==> config.mk <==
export PLATFORM = asap7
export DESIGN_NAME = rd_latency_n_to_0_flat
export DESIGN_NICKNAME = d
export VERILOG_FILES = /design/src/rtl/rd_latency_n_to_0_if.sv /design/src/rtl/rd_latency_n_to_0.sv /design/src/flat_wrapper.sv
export SDC_FILE = /design/constraint.sdc
export NUM_CORES = 1
export LEC_CHECK = 0
export ABC_AREA = 1
export BUFFER_PORTS_ARGS = -buffer_cell BUFx2_ASAP7_75t_R
export CAP_MARGIN = 40
export CELL_PAD_IN_SITES_DETAIL_PLACEMENT = 1
export CELL_PAD_IN_SITES_GLOBAL_PLACEMENT = 1
export CORE_ASPECT_RATIO = 2
export CORE_MARGIN = 1.2
export CORE_UTILIZATION = 47
export CORNER = TC
export DETAILED_ROUTE_END_ITERATION = 12
export PLACE_DENSITY_LB_ADDON = 0.1
export SYNTH_ARGS = -nofsm -noshare
export SYNTH_HDL_FRONTEND = slang
export SYNTH_SLANG_ARGS = --single-unit
==> constraint.sdc <==
# times in ps, capacitances in fF
create_clock -name clk -period 410 [get_ports clk]
set_input_delay 41 -clock clk [delete_from_list [all_inputs] [get_ports clk]]
set_output_delay 41 -clock clk [all_outputs]
set_load 10 [all_outputs]
==> src/rtl/rd_latency_n_to_0_if.sv <==
// Read-side bus of the latency adapter: the fixed-latency source port and the
// show-ahead consumer port. The adapter takes the slave view.
interface rd_latency_n_to_0_if #(
    parameter int WIDTH = 32
);
    logic             in_rd_en;
    logic             in_rd_valid;
    logic [WIDTH-1:0] in_rd_data;
    logic             out_rd_en;
    logic             out_rd_valid;
    logic [WIDTH-1:0] out_rd_data;

    modport slave (
        output in_rd_en,
        input  in_rd_valid,
        input  in_rd_data,
        input  out_rd_en,
        output out_rd_valid,
        output out_rd_data
    );

    modport master (
        input  in_rd_en,
        output in_rd_valid,
        output in_rd_data,
        output out_rd_en,
        input  out_rd_valid,
        input  out_rd_data
    );
endinterface

==> src/rtl/rd_latency_n_to_0.sv <==
// Turns a fixed-latency read source into a zero-latency show-ahead port by
// credit-limited prefetch into a DEPTH-entry FIFO, with flush and return-timing checks.
module rd_latency_n_to_0 #(
    parameter int WIDTH   = 32,
    parameter int LATENCY = 1,
    parameter int DEPTH   = 4
) (
    input  logic                       clk,
    input  logic                       rst_n,
    input  logic                       i_enable,
    input  logic                       i_flush,
    rd_latency_n_to_0_if.slave         bus,
    output logic [$clog2(DEPTH+1)-1:0] o_level,
    output logic                       o_err_protocol
);
    localparam int PW = (DEPTH > 1) ? $clog2(DEPTH) : 1;
    localparam int CW = $clog2(DEPTH + 1);
    localparam logic [CW:0]   LIM_CREDIT = (CW + 1)'(DEPTH);
    localparam logic [CW-1:0] LIM_COUNT  = CW'(DEPTH);

    logic [WIDTH-1:0]   r_mem [DEPTH];
    logic [PW-1:0]      r_wr_ptr;
    logic [PW-1:0]      r_rd_ptr;
    logic [CW-1:0]      r_count;
    logic [CW-1:0]      r_inflight;
    logic [LATENCY-1:0] r_tok_v;
    logic [LATENCY-1:0] r_tok_d;
    logic               r_err;

    logic [CW:0] w_credits;
    logic        w_issue;
    logic        w_expected;
    logic        w_discard;
    logic        w_accept;
    logic        w_full;
    logic        w_capture;
    logic        w_overflow;
    logic        w_pop;
    logic        w_err_evt;

    function automatic logic [PW-1:0] f_next(input logic [PW-1:0] p);
        return (p == PW'(DEPTH - 1)) ? '0 : p + 1'b1;
    endfunction

    // Credits count both stored words and reads still in the source pipeline.
    // rst_n gates the request so it is low for the whole reset, not just after it.
    assign w_credits  = {1'b0, r_inflight} + {1'b0, r_count};
    assign w_issue    = rst_n & i_enable & ~i_flush & (w_credits < LIM_CREDIT);

    assign w_expected = r_tok_v[LATENCY-1];
    assign w_discard  = r_tok_d[LATENCY-1];
    assign w_accept   = bus.in_rd_valid & w_expected & ~w_discard & ~i_flush;
    assign w_full     = (r_count == LIM_COUNT);
    assign w_capture  = w_accept & ~w_full;
    assign w_overflow = w_accept & w_full;
    assign w_pop      = bus.out_rd_en & (r_count != '0) & ~i_flush;

    assign w_err_evt  = (bus.in_rd_valid & ~w_expected & ~i_flush)
                      | (w_expected & ~bus.in_rd_valid)
                      | w_overflow;

    always_ff @(posedge clk or negedge rst_n) begin
        if (!rst_n) begin
            r_wr_ptr   <= '0;
            r_rd_ptr   <= '0;
            r_count    <= '0;
            r_inflight <= '0;
            r_tok_v    <= '0;
            r_tok_d    <= '0;
            r_err      <= 1'b0;
        end else begin
            // Flush marks every live token as discard; its credit is released
            // only when it retires, so in-flight returns cannot oversubscribe.
            r_tok_v    <= (r_tok_v << 1) | LATENCY'(w_issue);
            r_tok_d    <= (i_flush ? (r_tok_d | r_tok_v) : r_tok_d) << 1;
            r_inflight <= r_inflight + CW'(w_issue) - CW'(w_expected);
            r_err      <= r_err | w_err_evt;
            if (i_flush) begin
                r_count  <= '0;
                r_wr_ptr <= '0;
                r_rd_ptr <= '0;
            end else begin
                if (w_capture) r_wr_ptr <= f_next(r_wr_ptr);
                if (w_pop)     r_rd_ptr <= f_next(r_rd_ptr);
                r_count <= r_count + CW'(w_capture) - CW'(w_pop);
            end
        end
    end

    always_ff @(posedge clk) begin
        if (w_capture) r_mem[r_wr_ptr] <= bus.in_rd_data;
    end

    assign bus.in_rd_en     = w_issue;
    assign bus.out_rd_valid = (r_count != '0);
    assign bus.out_rd_data  = r_mem[r_rd_ptr];
    assign o_level          = r_count;
    assign o_err_protocol   = r_err;
endmodule

==> src/flat_wrapper.sv <==
// flat-port wrapper written by rule: the top's interface ports become plain ports
module rd_latency_n_to_0_flat 
#(
    parameter int WIDTH   = 32,
    parameter int LATENCY = 1,
    parameter int DEPTH   = 4
)
  (clk, rst_n, i_enable, i_flush, o_level, o_err_protocol, bus_in_rd_en, bus_in_rd_valid, bus_in_rd_data, bus_out_rd_en, bus_out_rd_valid, bus_out_rd_data);
  rd_latency_n_to_0_if #(.WIDTH(WIDTH)) bus_i ();
  input  logic clk;
  input  logic rst_n;
  input  logic i_enable;
  input  logic i_flush;
  output logic [$clog2(DEPTH+1)-1:0] o_level;
  output logic o_err_protocol;
  output wire logic [$bits(bus_i.in_rd_en)-1:0] bus_in_rd_en;
  input wire logic [$bits(bus_i.in_rd_valid)-1:0] bus_in_rd_valid;
  input wire logic [$bits(bus_i.in_rd_data)-1:0] bus_in_rd_data;
  input wire logic [$bits(bus_i.out_rd_en)-1:0] bus_out_rd_en;
  output wire logic [$bits(bus_i.out_rd_valid)-1:0] bus_out_rd_valid;
  output wire logic [$bits(bus_i.out_rd_data)-1:0] bus_out_rd_data;
  assign bus_in_rd_en = bus_i.in_rd_en;
  assign bus_i.in_rd_valid = bus_in_rd_valid;
  assign bus_i.in_rd_data = bus_in_rd_data;
  assign bus_i.out_rd_en = bus_out_rd_en;
  assign bus_out_rd_valid = bus_i.out_rd_valid;
  assign bus_out_rd_data = bus_i.out_rd_data;
  rd_latency_n_to_0 #(.WIDTH(WIDTH), .LATENCY(LATENCY), .DEPTH(DEPTH)) u_core (.clk(clk), .rst_n(rst_n), .i_enable(i_enable), .i_flush(i_flush), .bus(bus_i), .o_level(o_level), .o_err_protocol(o_err_protocol));
endmodule
# Word-level counts from Yosys, hierarchy flattened
# Memory sizes are Yosys's and may differ from the RTL's.
# Index checks and enable logic that the tools add are counted.
[totals]
ramBits = 128
n_memories = 1
ff_bits = 12
inputBits = 38
output_inout_bits = 38
word_cells = 49
[memory_table]
columns = ["name", "words", "width", "rd", "rd_clocked_by_memory_dff", "wr", "line", "source"]
rows = [
  ["u_core.r_mem", 4, 32, 1, 0, 1, "rd_latency_n_to_0.sv:21", "logic [WIDTH-1:0] r_mem [DEPTH];"],
]
[op_classes]
order_cmp = 1
n_eq_ne = 3
n_reduce_logical = 3
addsub = 7
mux = 9
bitwise = 19
[ops]
columns = ["cell", "count"]
rows = [
  ["bitwise AND 1 bit", 12],
  ["2-to-1 mux 2 bit", 6],
  ["adder 3 x 1 -> 3 bit", 2],
  ["subtractor 3 x 1 -> 3 bit", 2],
  ["adder 2 x 1 -> 2 bit, second input constant", 2],
  ["adder 3 x 3 -> 4 bit", 1],
  ["equality test 2 bit, second input constant", 2],
  ["less-than comparator 4 x 3 -> 1 bit, second input constant", 1],
  ["inverter 1 bit", 4],
  ["nonzero test 2 bit", 2],
  ["equality test 3 bit, second input constant", 1],
  ["2-to-1 mux 3 bit", 1],
  ["bitwise OR 1 bit", 3],
  ["nonzero test 3 bit", 1],
  ["2-to-1 mux 1 bit", 2],
]

# Longest topological paths before layout
# Gate-level depths: netlist of the first run.
[depth]
word_depth = 6
mapped_depth = 10

# Least setup slack after synthesis of the first run
# No wires, ideal clock.
[synth_path]
path_kind = "register -> register"
startpoint = "register u_core.r_count[1] (netlist: u_core.o_level[1])"
endpoint = "register u_core.r_count[1] (netlist: u_core.o_level[1])"
setup_slack_ps = 71.3
setup_ps = 26.2
stages_incl_launch_ff = 8
t_arrival_ps = 312.5
required_time_ps = 383.8
synth_period_minus_slack_ps = 338.7
n_path_buf = 1
path_cell_list = "DFFASRHQNx1 > INVx2 > OR3x1 > NAND2x2 > BUFx2 > AOI21x1 > FAx1 > NOR2x1"
[synth_between]
elab_chain_len = 6
word_cells_on_any_way = 9
classes_between = "2 x add/sub; 1 x eq/ne; 1 x mux; 4 x bitwise; 1 x reduce/logical"
[synth_rtl]
columns = ["item", "line", "source"]
rows = [
  ["start, declared", "rd_latency_n_to_0.sv:24", "logic [CW-1:0] r_count;"],
  ["start signal, assigned", "rd_latency_n_to_0.sv:85", "r_count <= r_count + CW'(w_capture) - CW'(w_pop);"],
  ["equality test 3 bit", "rd_latency_n_to_0.sv:53", "assign w_full = (r_count == LIM_COUNT);"],
  ["inverter 1 bit", "rd_latency_n_to_0.sv:54", "assign w_capture = w_accept & ~w_full;"],
  ["bitwise AND 1 bit", "rd_latency_n_to_0.sv:54", ""],
  ["adder 3 x 1 -> 3 bit", "rd_latency_n_to_0.sv:85", ""],
  ["subtractor 3 x 1 -> 3 bit (*)", "rd_latency_n_to_0.sv:85", ""],
  ["2-to-1 mux 3 bit (*)", "rd_latency_n_to_0.sv:78", "if (i_flush) begin"],
]
# Mark *: on every way between the ends. The rest lies on a longest branch, timed or not.
# A chain may end at the register's enable or synchronous reset.

# Final worst setup path of the first run
[layout_path]
startpoint = "register u_core.r_rd_ptr[0]"
endpoint = "output port bus_out_rd_data[5]"
[layout_between]
elab_chain_len = 1
[layout_rtl]
columns = ["item", "line", "source"]
rows = [
  ["start, declared", "rd_latency_n_to_0.sv:23", "logic [PW-1:0] r_rd_ptr;"],
  ["start signal, assigned", "rd_latency_n_to_0.sv:84", "if (w_pop) r_rd_ptr <= f_next(r_rd_ptr);"],
  ["memory read (4 x 32 bit)", "n/a", ""],
  ["end, declared", "flat_wrapper.sv:21", "output wire logic [$bits(bus_i.out_rd_data)-1:0] bus_out_rd_data;"],
]
# Every way passes these cells.

==> results of run 1 <==
[flip-flops by register name, summed over array words and instances, names as in the netlist]
| signal | cells |
|---|---|
| u_core.r_wr_ptr | 2 |
| u_core.r_rd_ptr | 2 |
| u_core.o_err_protocol | 1 |
| u_core.o_level | 3 |
| u_core.r_mem | 128 |
| u_core.r_tok_v | 1 |
| u_core.r_inflight | 3 |
[layout make-up]
cell class | instances | share of cell area (%)
Tie cell | 12 | 0.442
Timing Repair Buffer | 137 | 9.19
Inverter | 52 | 2.01
Clock inverter | 5 | 0.307
Clock buffer | 27 | 3.78
Multi-Input combinational cell | 600 | 45.2
Tap cell | 154 | 3.78
Sequential cell | 140 | 35.3
[tightest hold or removal path, cell delays in order]
cell     delay [ps]
BUFx2            13
BUFx2            25
AOI21x1          11
OA21x2           17
[cells in the mapped netlist]
library cell,number
AOI21x1,6
BUFx3,9
BUFx2,51
BUFx12f,1
DFFASRHQNx1,12
OAI21x1,3
OA21x2,3
BUFx6f,13
NAND3x1,3
FAx1,2
NAND2x1,170
INVx3,2
NOR3x1,1
DFFHQNx1,128
NAND2x2,1
XOR2x2,4
OR3x1,131
TIEHIx1,1
NOR2x1,13
AO21x1,261
AND2x2,2
INVx2,2
INVx1,48
[what timing repair did]
action / in CTS / in global routing
setup buffers: 0 / 2
endpoints found under the setup margin: 0 / 16
hold endpoints to repair: 132 / 5
hold buffers: 37 / 2
gates resized for setup: 0 / 7
[how the worst max path moves through the flow]
| stage | slack, ps | from | endpoint |
|---|---|---|---|
| final | 13 | u_core.r_rd_ptr[0] | bus_out_rd_data[5] |
| after global routing | 0.7 | u_core.r_rd_ptr[0] | bus_out_rd_data[2] |
| after CTS | 2 | u_core.r_rd_ptr[0] | bus_out_rd_data[29] |
| after detailed placement | 78 | u_core.o_level[1] | u_core.r_mem[3][6] |
| after global placement | 89 | u_core.o_level[1] | u_core.r_mem[3][22] |
| after floorplan | 71 | u_core.o_level[1] | u_core.o_level[1] |
[power groups by stage]
| stage | Combinational, mW | Clock, mW | Sequential (mW) |
|---|---|---|---|
| after floorplan | 0.0787 | 0 | 0.410 |
| after global placement | 0.0967 | 0 | 0.410 |
| after detailed placement | 0.0976 | 0 | 0.411 |
| after CTS | 0.104 | 0.380 | 0.399 |
| after global routing | 0.114 | 0.394 | 0.398 |
| final | 0.109 | 0.377 | 0.399 |
[cells by family (layout without fill, tap and decap cells)]
family          count (synthesis)  in the layout  share of synthesized area (%)
simple gates                  321            321                           27.2
compound gates                273            273                           23.1
fa+ha+maj                       2              2                          0.390
flops                         140            140                           40.0
other cells                     1             12                         0.0418
buf+inv                       126            221                           8.63
xor+xnor                        4              4                          0.613
[through the flow]
step                      power, mW  cells
final                         0.885   1127
after global routing          0.907   1127
after CTS                     0.883   1122
after detailed placement      0.508   1053
after global placement        0.507   1053
after floorplan               0.489    878
[per-layer routing]
layer	GRT usage (%)	vias to the layer above	part of all wire, %
M1	-	3063	-
M2	20.0	4291	35
M3	23.4	350	56
M4	2.88	46	7.6
M5	2.23	0	1.9
M6	0	0	0
M7	0	-	0
==> run metrics, run 1 <==
wire length on M4=189 µm; Top Family by Delay on Critical Path=buffers and inverters; skew final=6.38 ps; Avg Cell Area, Syn=0.121 µm²; depth of the worst register-to-register path=6; Crit Path Category=flop to output port; critical path cell sequence=BUFx6f -> BUFx24 -> AO21x1 -> AO21x1 -> NAND2x1 -> BUFx2; worst path buffer plus inverter count=3; layout-stage area growth over the synthesis result=13.5%; number of top-level design ports=76; switching power=0.230 mW; Worst Hold Class=input pin to flop; post-detailed-placement cell area=110 µm²; area of the multi-input gates=53.7 µm²; flop-to-flop setup slack=70 ps; result of the run=finished, final reports clean; unrepaired setup endpoints after global routing=false; Antenna diodes=0; Root Buffer=BUFx4; effective utilization at floorplan=48.0%; max-cap violations=0; peak clock frequency supported by timing=2520 MHz; drt wl/cell=2.22 µm; Critical-path top delay cell=DFFASRHQNx1; fin crit share=96.8%; leading cell types in the layout, fill and taps excluded=261 x AO21x1, 170 x NAND2x1, 131 x OR3x1; launch instance of the worst min-delay path=i_flush; Reg area=41.9 µm²; leakage power summed over all cells=120 nW; number of DRC violations after detailed-routing iteration 0=77; mapped cell area=105 µm²; Pwr per Cell Area=7450 nW/µm²; reg-to-reg startpoint=u_core.o_level[1]; Pre-Repair DR Iteration Count=4; via count of the first global-routing pass=7791; data arrival time at the worst-slack endpoint=356 ps; total CTS buffers=17; cell depth of the worst setup path=6; M2 layer wirelength in the final routing=866 µm; Sequential Power Share=45.1%; Placement Setup Slack=77.7 ps; routed length on M3=1400 µm; Reg-to-Reg End=u_core.r_mem[2][2]; number of cells produced by synthesis=867; cell type contributing the most total cell area after synthesis=DFFHQNx1; number of fill cells in the layout=1629; data required time at the worst endpoint=369 ps; die footprint=304 µm²; final routed DRC violation total=0; summed area of non-filler cells in the final layout=119 µm²; cell-internal power=0.654 mW; Hold Vio Cnt, Final=0; part of the total power dissipated in the clock network=42.6%; clk buf depth=2; clock tree from TritonCTS=done; total setup violations reported at the end of the flow=0; final max-slew violation count=0; dpl hpwl=1560 µm; switching share of power=26.0%; normalized max-slew margin=37.0%; H-tree levels=4; number of nets still failing antenna checks after routing=0; element type at the critical path end=output port; flop and latch count out of synthesis=140; Largest stage delay, worst path=69 ps; share of synthesized area occupied by flip-flops and latches=40.0%; Setup crit start kind=flop; final core utilization=54.5%; min Tclk post-route=397 ps; Final Worst Setup Slack=13.2 ps; Yosys warnings=1; Net count, final=1000; commonest non-fill, non-tap cell in the layout=AO21x1; most repeated library cell on the critical path=AO21x1; measured slew at the worst slew-check pin=202 ps; sum of negative setup slack=0 ps; post-synth top area share=35.7%; maximum number of pins on one net before global-route repair=107; routability congestion estimate=0.530; clock sink count=140; worst hold margin=7.24 ps; worst supply voltage drop on vdd=4.28 mV; endpoint of the worst hold path=u_core.o_level[2]; via/cell ratio=6.88; core region area=218 µm²; Hold Path Stages=4; Row Count=77; global-route usage over all layers=10.1%; clock network latency to the later pin of the worst-skew pair=86 ps; cell types with the largest area share after synthesis=DFFHQNx1 36%, AO21x1 22%, NAND2x1 14%, OR3x1 11%, DFFASRHQNx1 4.3%; via count of the routed design=7750; quantity of I/O buffers inserted on ports=75; fraction of final layout cells sized beyond drive strength 1=18.9%; DRT Wirelength=2500 µm; Die H=23.5 µm; share of total power in combinational logic=12.3%; wire length of the first global-routing pass=3920 µm; Remaining Overflow, GRT=0; Clock Pin Slew Worst Setup and Hold Paths=16 ps; peak fanout along the critical path=46; Die X-Extent=12.9 µm; number of library cell types mapped by synthesis=23
Power figures use the tool's default switching activity.
==> run 2, diff against run 1 <==
- CORE_UTILIZATION: 47 -> 51
- GPL_TIMING_DRIVEN: unset -> 0
- clock period: 410 -> 480 ps (I/O delays scaled with it)
==> run 2 against run 1 <==
  * Core utilization increased by 6.0 points
  * Register-to-register slack improved by 74 ps
  * Count of clock-buffer cells in the layout unchanged
  * Power decreased by 7.3%
  * First-iteration DRC count unchanged
  * Flip-flop and latch count unchanged
  * Critical path depth unchanged
  * Hold slack got worse by 3.9 ps
  * Global-route usage increased by 1.7 points
  * Clock power increased by 3%
  * Cell area increased by 2.2%
  * Critical path type unchanged
  * Largest power group is now the clock network
  * Highest routed layer unchanged
==> run metrics, run 2 (synthesized netlist as in run 1, its figures left out) <==
H-tree levels=4; peak clock frequency supported by timing=2420 MHz; DRT Wirelength=2680 µm; skew final=6.63 ps; global-route usage over all layers=11.8%; max-cap violations=0; data arrival time at the worst-slack endpoint=365 ps; endpoint of the worst hold path=u_core.r_mem[3][18]; number of DRC violations after detailed-routing iteration 0=77; number of fill cells in the layout=1565; reg-to-reg startpoint=u_core.o_level[1]; min Tclk post-route=413 ps; Placement Setup Slack=139 ps; Net count, final=1018; global-route layer with the greatest usage=M3; worst hold margin=3.33 ps; data required time at the worst endpoint=432 ps; result of the run=finished, final reports clean; Die H=22.7 µm; Antenna diodes=0; quantity of I/O buffers inserted on ports=74; peak fanout along the critical path=10; Pwr per Cell Area=6760 nW/µm²; element type at the critical path end=output port; core region area=201 µm²; register name with the most flops=u_core.r_mem; effective utilization at floorplan=52.1%; total setup violations reported at the end of the flow=0; leading cell types in the layout, fill and taps excluded=261 x AO21x1, 170 x NAND2x1, 133 x BUFx2; commonest non-fill, non-tap cell in the layout=AO21x1; unrepaired setup endpoints after global routing=false; total CTS buffers=17; leakage power summed over all cells=127 nW; Clock Pin Slew Worst Setup and Hold Paths=15 ps; number of setup buffers added after CTS=0; layout-stage area growth over the synthesis result=16.0%; Sequential Power Share=41.5%; share of total power in combinational logic=11.1%; Reg-to-Reg End=u_core.o_level[1]; launch instance of the worst min-delay path=bus_in_rd_data[18]; number of nets still failing antenna checks after routing=0; Hold Vio Cnt, Final=0; M2 Track Usage GR=21.4%; flop-to-flop setup slack=144 ps; GR M4 Demand/Resource=2.99%; switching power=0.207 mW; number of top-level design ports=76; via count of the routed design=7885; Crit Path Category=flop to output port; wire length of the first global-routing pass=4130 µm; clock sink count=140; cell-internal power=0.613 mW; fin crit share=86.1%; M3 global-route usage=29.1%; Power Total=0.821 mW; worst supply voltage drop on vdd=3.11 mV; clk buf depth=2; switching share of power=25.2%; Hold Path Stages=4; Remaining Overflow, GRT=0; via/cell ratio=6.92; via count of the first global-routing pass=8028; sum of negative setup slack=0 ps; depth of the worst register-to-register path=7; fraction of final layout cells sized beyond drive strength 1=20.3%; Final Worst Setup Slack=66.8 ps; Die X-Extent=12.5 µm; clock network latency to the later pin of the worst-skew pair=87 ps; Root Buffer=BUFx4; routability congestion estimate=0.569; Worst Hold Class=input pin to flop; final core utilization=60.5%; Row Count=74; final max-slew violation count=0; max reg flops=128; Setup crit start kind=flop; die footprint=284 µm²; drt wl/cell=2.35 µm; Pre-Repair DR Iteration Count=3; normalized max-slew margin=75.2%; part of the total power dissipated in the clock network=47.4%; final routed DRC violation total=0; clock tree from TritonCTS=done; maximum number of pins on one net before global-route repair=17; dpl hpwl=2040 µm; measured slew at the worst slew-check pin=79.5 ps
-- run 2: cell type report --
class	count	area, µm²	share of cell area, %
plain buffers	74	6.66	5.49
tie cells	12	0.525	0.433
flip-flops and latches	140	41.9	34.5
multi-input cells	600	53.7	44.2
well taps	148	4.32	3.56
repair buffers	81	5.90	4.87
inverters	52	2.36	1.95
clock buffers	27	5.63	4.64
clock inverters	5	0.394	0.324
-- run 2: how the worst max path moves through the flow --
stage          depth (start not counted)                from  slack (ps)                  end
5_1_grt                                6  u_core.r_rd_ptr[1]          54  bus_out_rd_data[24]
6_report                               6  u_core.r_rd_ptr[1]          67  bus_out_rd_data[24]
3_5_place_dp                           7   u_core.o_level[1]         139    u_core.o_level[1]
4_1_cts                                6  u_core.r_rd_ptr[1]          68  bus_out_rd_data[24]
2_1_floorplan                          7   u_core.o_level[1]         141    u_core.o_level[1]
3_3_place_gp                           7   u_core.o_level[1]         147    u_core.o_level[1]
-- run 2: metrics by stage --
| step | area, µm² | std cells |
|---|---|---|
| 6_report | 121 | 1139 |
| 5_1_grt | 121 | 1139 |
| 4_1_cts | 121 | 1138 |
| 3_5_place_dp | 115 | 1100 |
| 3_3_place_gp | 115 | 1100 |
| 2_1_floorplan | 105 | 878 |
-- run 2: per-layer routing --
| layer | wire, µm | part of all wire, % | vias to the layer above |
|---|---|---|---|
| M4 | 185 | 6.9 | 59 |
| M1 | - | - | 3099 |
| M3 | 1600 | 60 | 329 |
| M5 | 55 | 2.1 | 0 |
| M7 | 0 | 0 | - |
| M2 | 844 | 31 | 4398 |
| M6 | 0 | 0 | 0 |
-- run 2: power groups by stage --
stage,clock network [mW],logic (mW),registers (mW)
final,0.389,0.0913,0.341
after global routing,0.402,0.0946,0.340
after CTS,0.390,0.0912,0.341
after detailed placement,0,0.0900,0.351
after global placement,0,0.0890,0.351
after floorplan,0,0.0672,0.350
-- run 2: repair_timing --
action | CTS | global route
hold endpoints to repair | 18 | 1
hold buffers | 6 | 1
gates resized for setup | 0 | 0
-- run 2: critical path, stage by stage, from the launching register on --
cell         delay [ps]
DFFASRHQNx1          81
INVx1                41
BUFx2                45
AO21x1               28
AO21x1               25
NAND2x1              15
BUFx2                39
==> run 3, diff against run 2 <==
- BUFFER_PORTS_ARGS: -buffer_cell BUFx2_ASAP7_75t_R -> -buffer_cell BUFx3_ASAP7_75t_R
==> run 3 against run 2 <==
  * Global-route usage rose by 0.18 points
  * Cell area is 0.37% lower
  * Maximum frequency is 1.9% higher
  * Largest cell class unchanged
  * Largest power group is now registers
  * Highest routed layer unchanged
==> run metrics, run 3 (synthesized netlist as in run 1, its figures left out) <==
total CTS buffers=17; max reg flops=128; routability congestion estimate=0.578; unrepaired setup endpoints after global routing=false; clk buf depth=2; register name with the most flops=u_core.r_mem; max-cap violations=0; Remaining Overflow, GRT=0; sum of negative setup slack=0 ps; reg-to-reg startpoint=u_core.o_level[1]; core region area=201 µm²; DRT Wirelength=2720 µm; effective utilization at floorplan=52.1%; normalized max-slew margin=75.0%; Clock Pin Slew Worst Setup and Hold Paths=15 ps; Placement Setup Slack=135 ps; peak fanout along the critical path=10; clock sink count=140; depth of the worst register-to-register path=7; switching share of power=25.7%; critical path cell sequence=INVx1 -> BUFx2 -> BUFx2 -> AO21x1 -> AO21x1 -> NAND2x1 -> BUFx3; Row Count=74; skew final=5.66 ps; Hold Vio Cnt, Final=0; Sequential Power Share=45.6%; quantity of I/O buffers inserted on ports=74; clock network latency to the later pin of the worst-skew pair=85 ps; Root Buffer=BUFx4; Power Total=0.748 mW; Setup crit start kind=flop; share of total power in combinational logic=12.7%; summed area of non-filler cells in the final layout=121 µm²; commonest non-fill, non-tap cell in the layout=AO21x1; leading cell types in the layout, fill and taps excluded=261 x AO21x1, 170 x NAND2x1, 131 x OR3x1; number of top-level design ports=76; flop-to-flop setup slack=143 ps; Reg area=41.9 µm²; worst path buffer plus inverter count=4; leakage power summed over all cells=129 nW; final routed DRC violation total=0; element type at the critical path end=output port; number of setup buffers added after CTS=0; data required time at the worst endpoint=432 ps; Critical-path top delay cell=DFFASRHQNx1; part of the total power dissipated in the clock network=41.7%; post-detailed-placement cell area=116 µm²; Crit Path Category=flop to output port; number of DRC violations after detailed-routing iteration 0=136; via count of the first global-routing pass=8164; wire length of the first global-routing pass=4210 µm; Antenna diodes=0; result of the run=finished, final reports clean; number of fill cells in the layout=1611; launch instance of the worst min-delay path=i_flush; total setup violations reported at the end of the flow=0; final max-slew violation count=0; cell depth of the worst setup path=7; Largest stage delay, worst path=66 ps; startpoint of the most critical setup path=u_core.r_rd_ptr[0]; end point of the critical path=bus_out_rd_data[19]; via/cell ratio=6.99; Pwr per Cell Area=6190 nW/µm²; worst supply voltage drop on vdd=3.29 mV; peak clock frequency supported by timing=2470 MHz; measured slew at the worst slew-check pin=80.1 ps; Pre-Repair DR Iteration Count=4; fin crit share=84.5%; switching power=0.192 mW; Net count, final=1017; Final Worst Setup Slack=74.5 ps; via count of the routed design=7922; H-tree levels=4; dpl hpwl=2070 µm; clock tree from TritonCTS=done; maximum number of pins on one net before global-route repair=17; fraction of final layout cells sized beyond drive strength 1=19.9%; Worst Hold Class=input pin to flop; data arrival time at the worst-slack endpoint=357 ps; Reg-to-Reg End=u_core.o_level[1]; global-route usage over all layers=12.0%; Top Family by Delay on Critical Path=buffers and inverters; min Tclk post-route=405 ps; area of the multi-input gates=53.7 µm²; Die H=22.7 µm; die footprint=284 µm²; drt wl/cell=2.39 µm; layout-stage area growth over the synthesis result=15.6%; Die X-Extent=12.5 µm; cell-internal power=0.556 mW; number of nets still failing antenna checks after routing=0
## run 3: changes by cell type in the layout (fill, tap and decap cells not counted)
cell    delta
BUFx3     +74
BUFx2     -71
BUFx24     -3
INVx3      -3
BUFx4f     -1
INVx5      -1
## run 3: through the flow
step           util [%]  hold WS [ps]  std cells
2_1_floorplan         -          26.8        878
3_3_place_gp       57.7          49.2       1100
3_5_place_dp       57.7          49.8       1100
4_1_cts            60.2         0.611       1134
5_1_grt            60.2         0.441       1134
6_report           60.2          4.76       1134
## run 3: worst reg2reg max path: stages, from the launching register on
cell,delay [ps]
DFFASRHQNx1,89
INVx2,18
OR3x1,40
NAND2x2,27
BUFx2,42
AOI21x1,26
FAx1,61
NOR2x1,16
## run 3: area by class of cell
cell class	instances	share of cell area, %
tap	148	3.57
buffer	74	5.51
clock inverter	1	0.0603
multi-input combinational	600	44.4
timing repair buffer	80	5.72
tie	12	0.434
sequential	140	34.6
clock buffer	27	3.71
inverter	52	1.95
## run 3: worst min path at each step
stage	end	slack (ps)	cells after the start
final	u_core.o_level[2]	5	4
after floorplan	u_core.o_err_protocol	27	0
after CTS	u_core.r_mem[1][29]	0.6	4
after detailed placement	u_core.r_tok_v	50	1
after global placement	u_core.r_tok_v	49	1
after global routing	u_core.r_mem[2][26]	0.4	4
## run 3: what timing repair did
item                                   4_1_cts  5_1_grt
endpoints found under the hold margin       18        0
resized for setup                            0        0
hold buffers                                 6        0
## run 3: routing by layer
layer / global-route usage (%) / wire length, µm
M5: 3.31 / 78
M7: 0 / 0
M3: 29.2 / 1600
M6: 0 / 0
M2: 21.7 / 853
M4: 2.65 / 179
## run 3: power groups by stage
stage / logic, mW / clock network [mW] / registers, mW
after floorplan: 0.0672 / 0 / 0.350
after global placement: 0.0928 / 0 / 0.351
after detailed placement: 0.0941 / 0 / 0.351
after CTS: 0.0953 / 0.313 / 0.341
after global routing: 0.0985 / 0.325 / 0.341
final: 0.0954 / 0.312 / 0.341
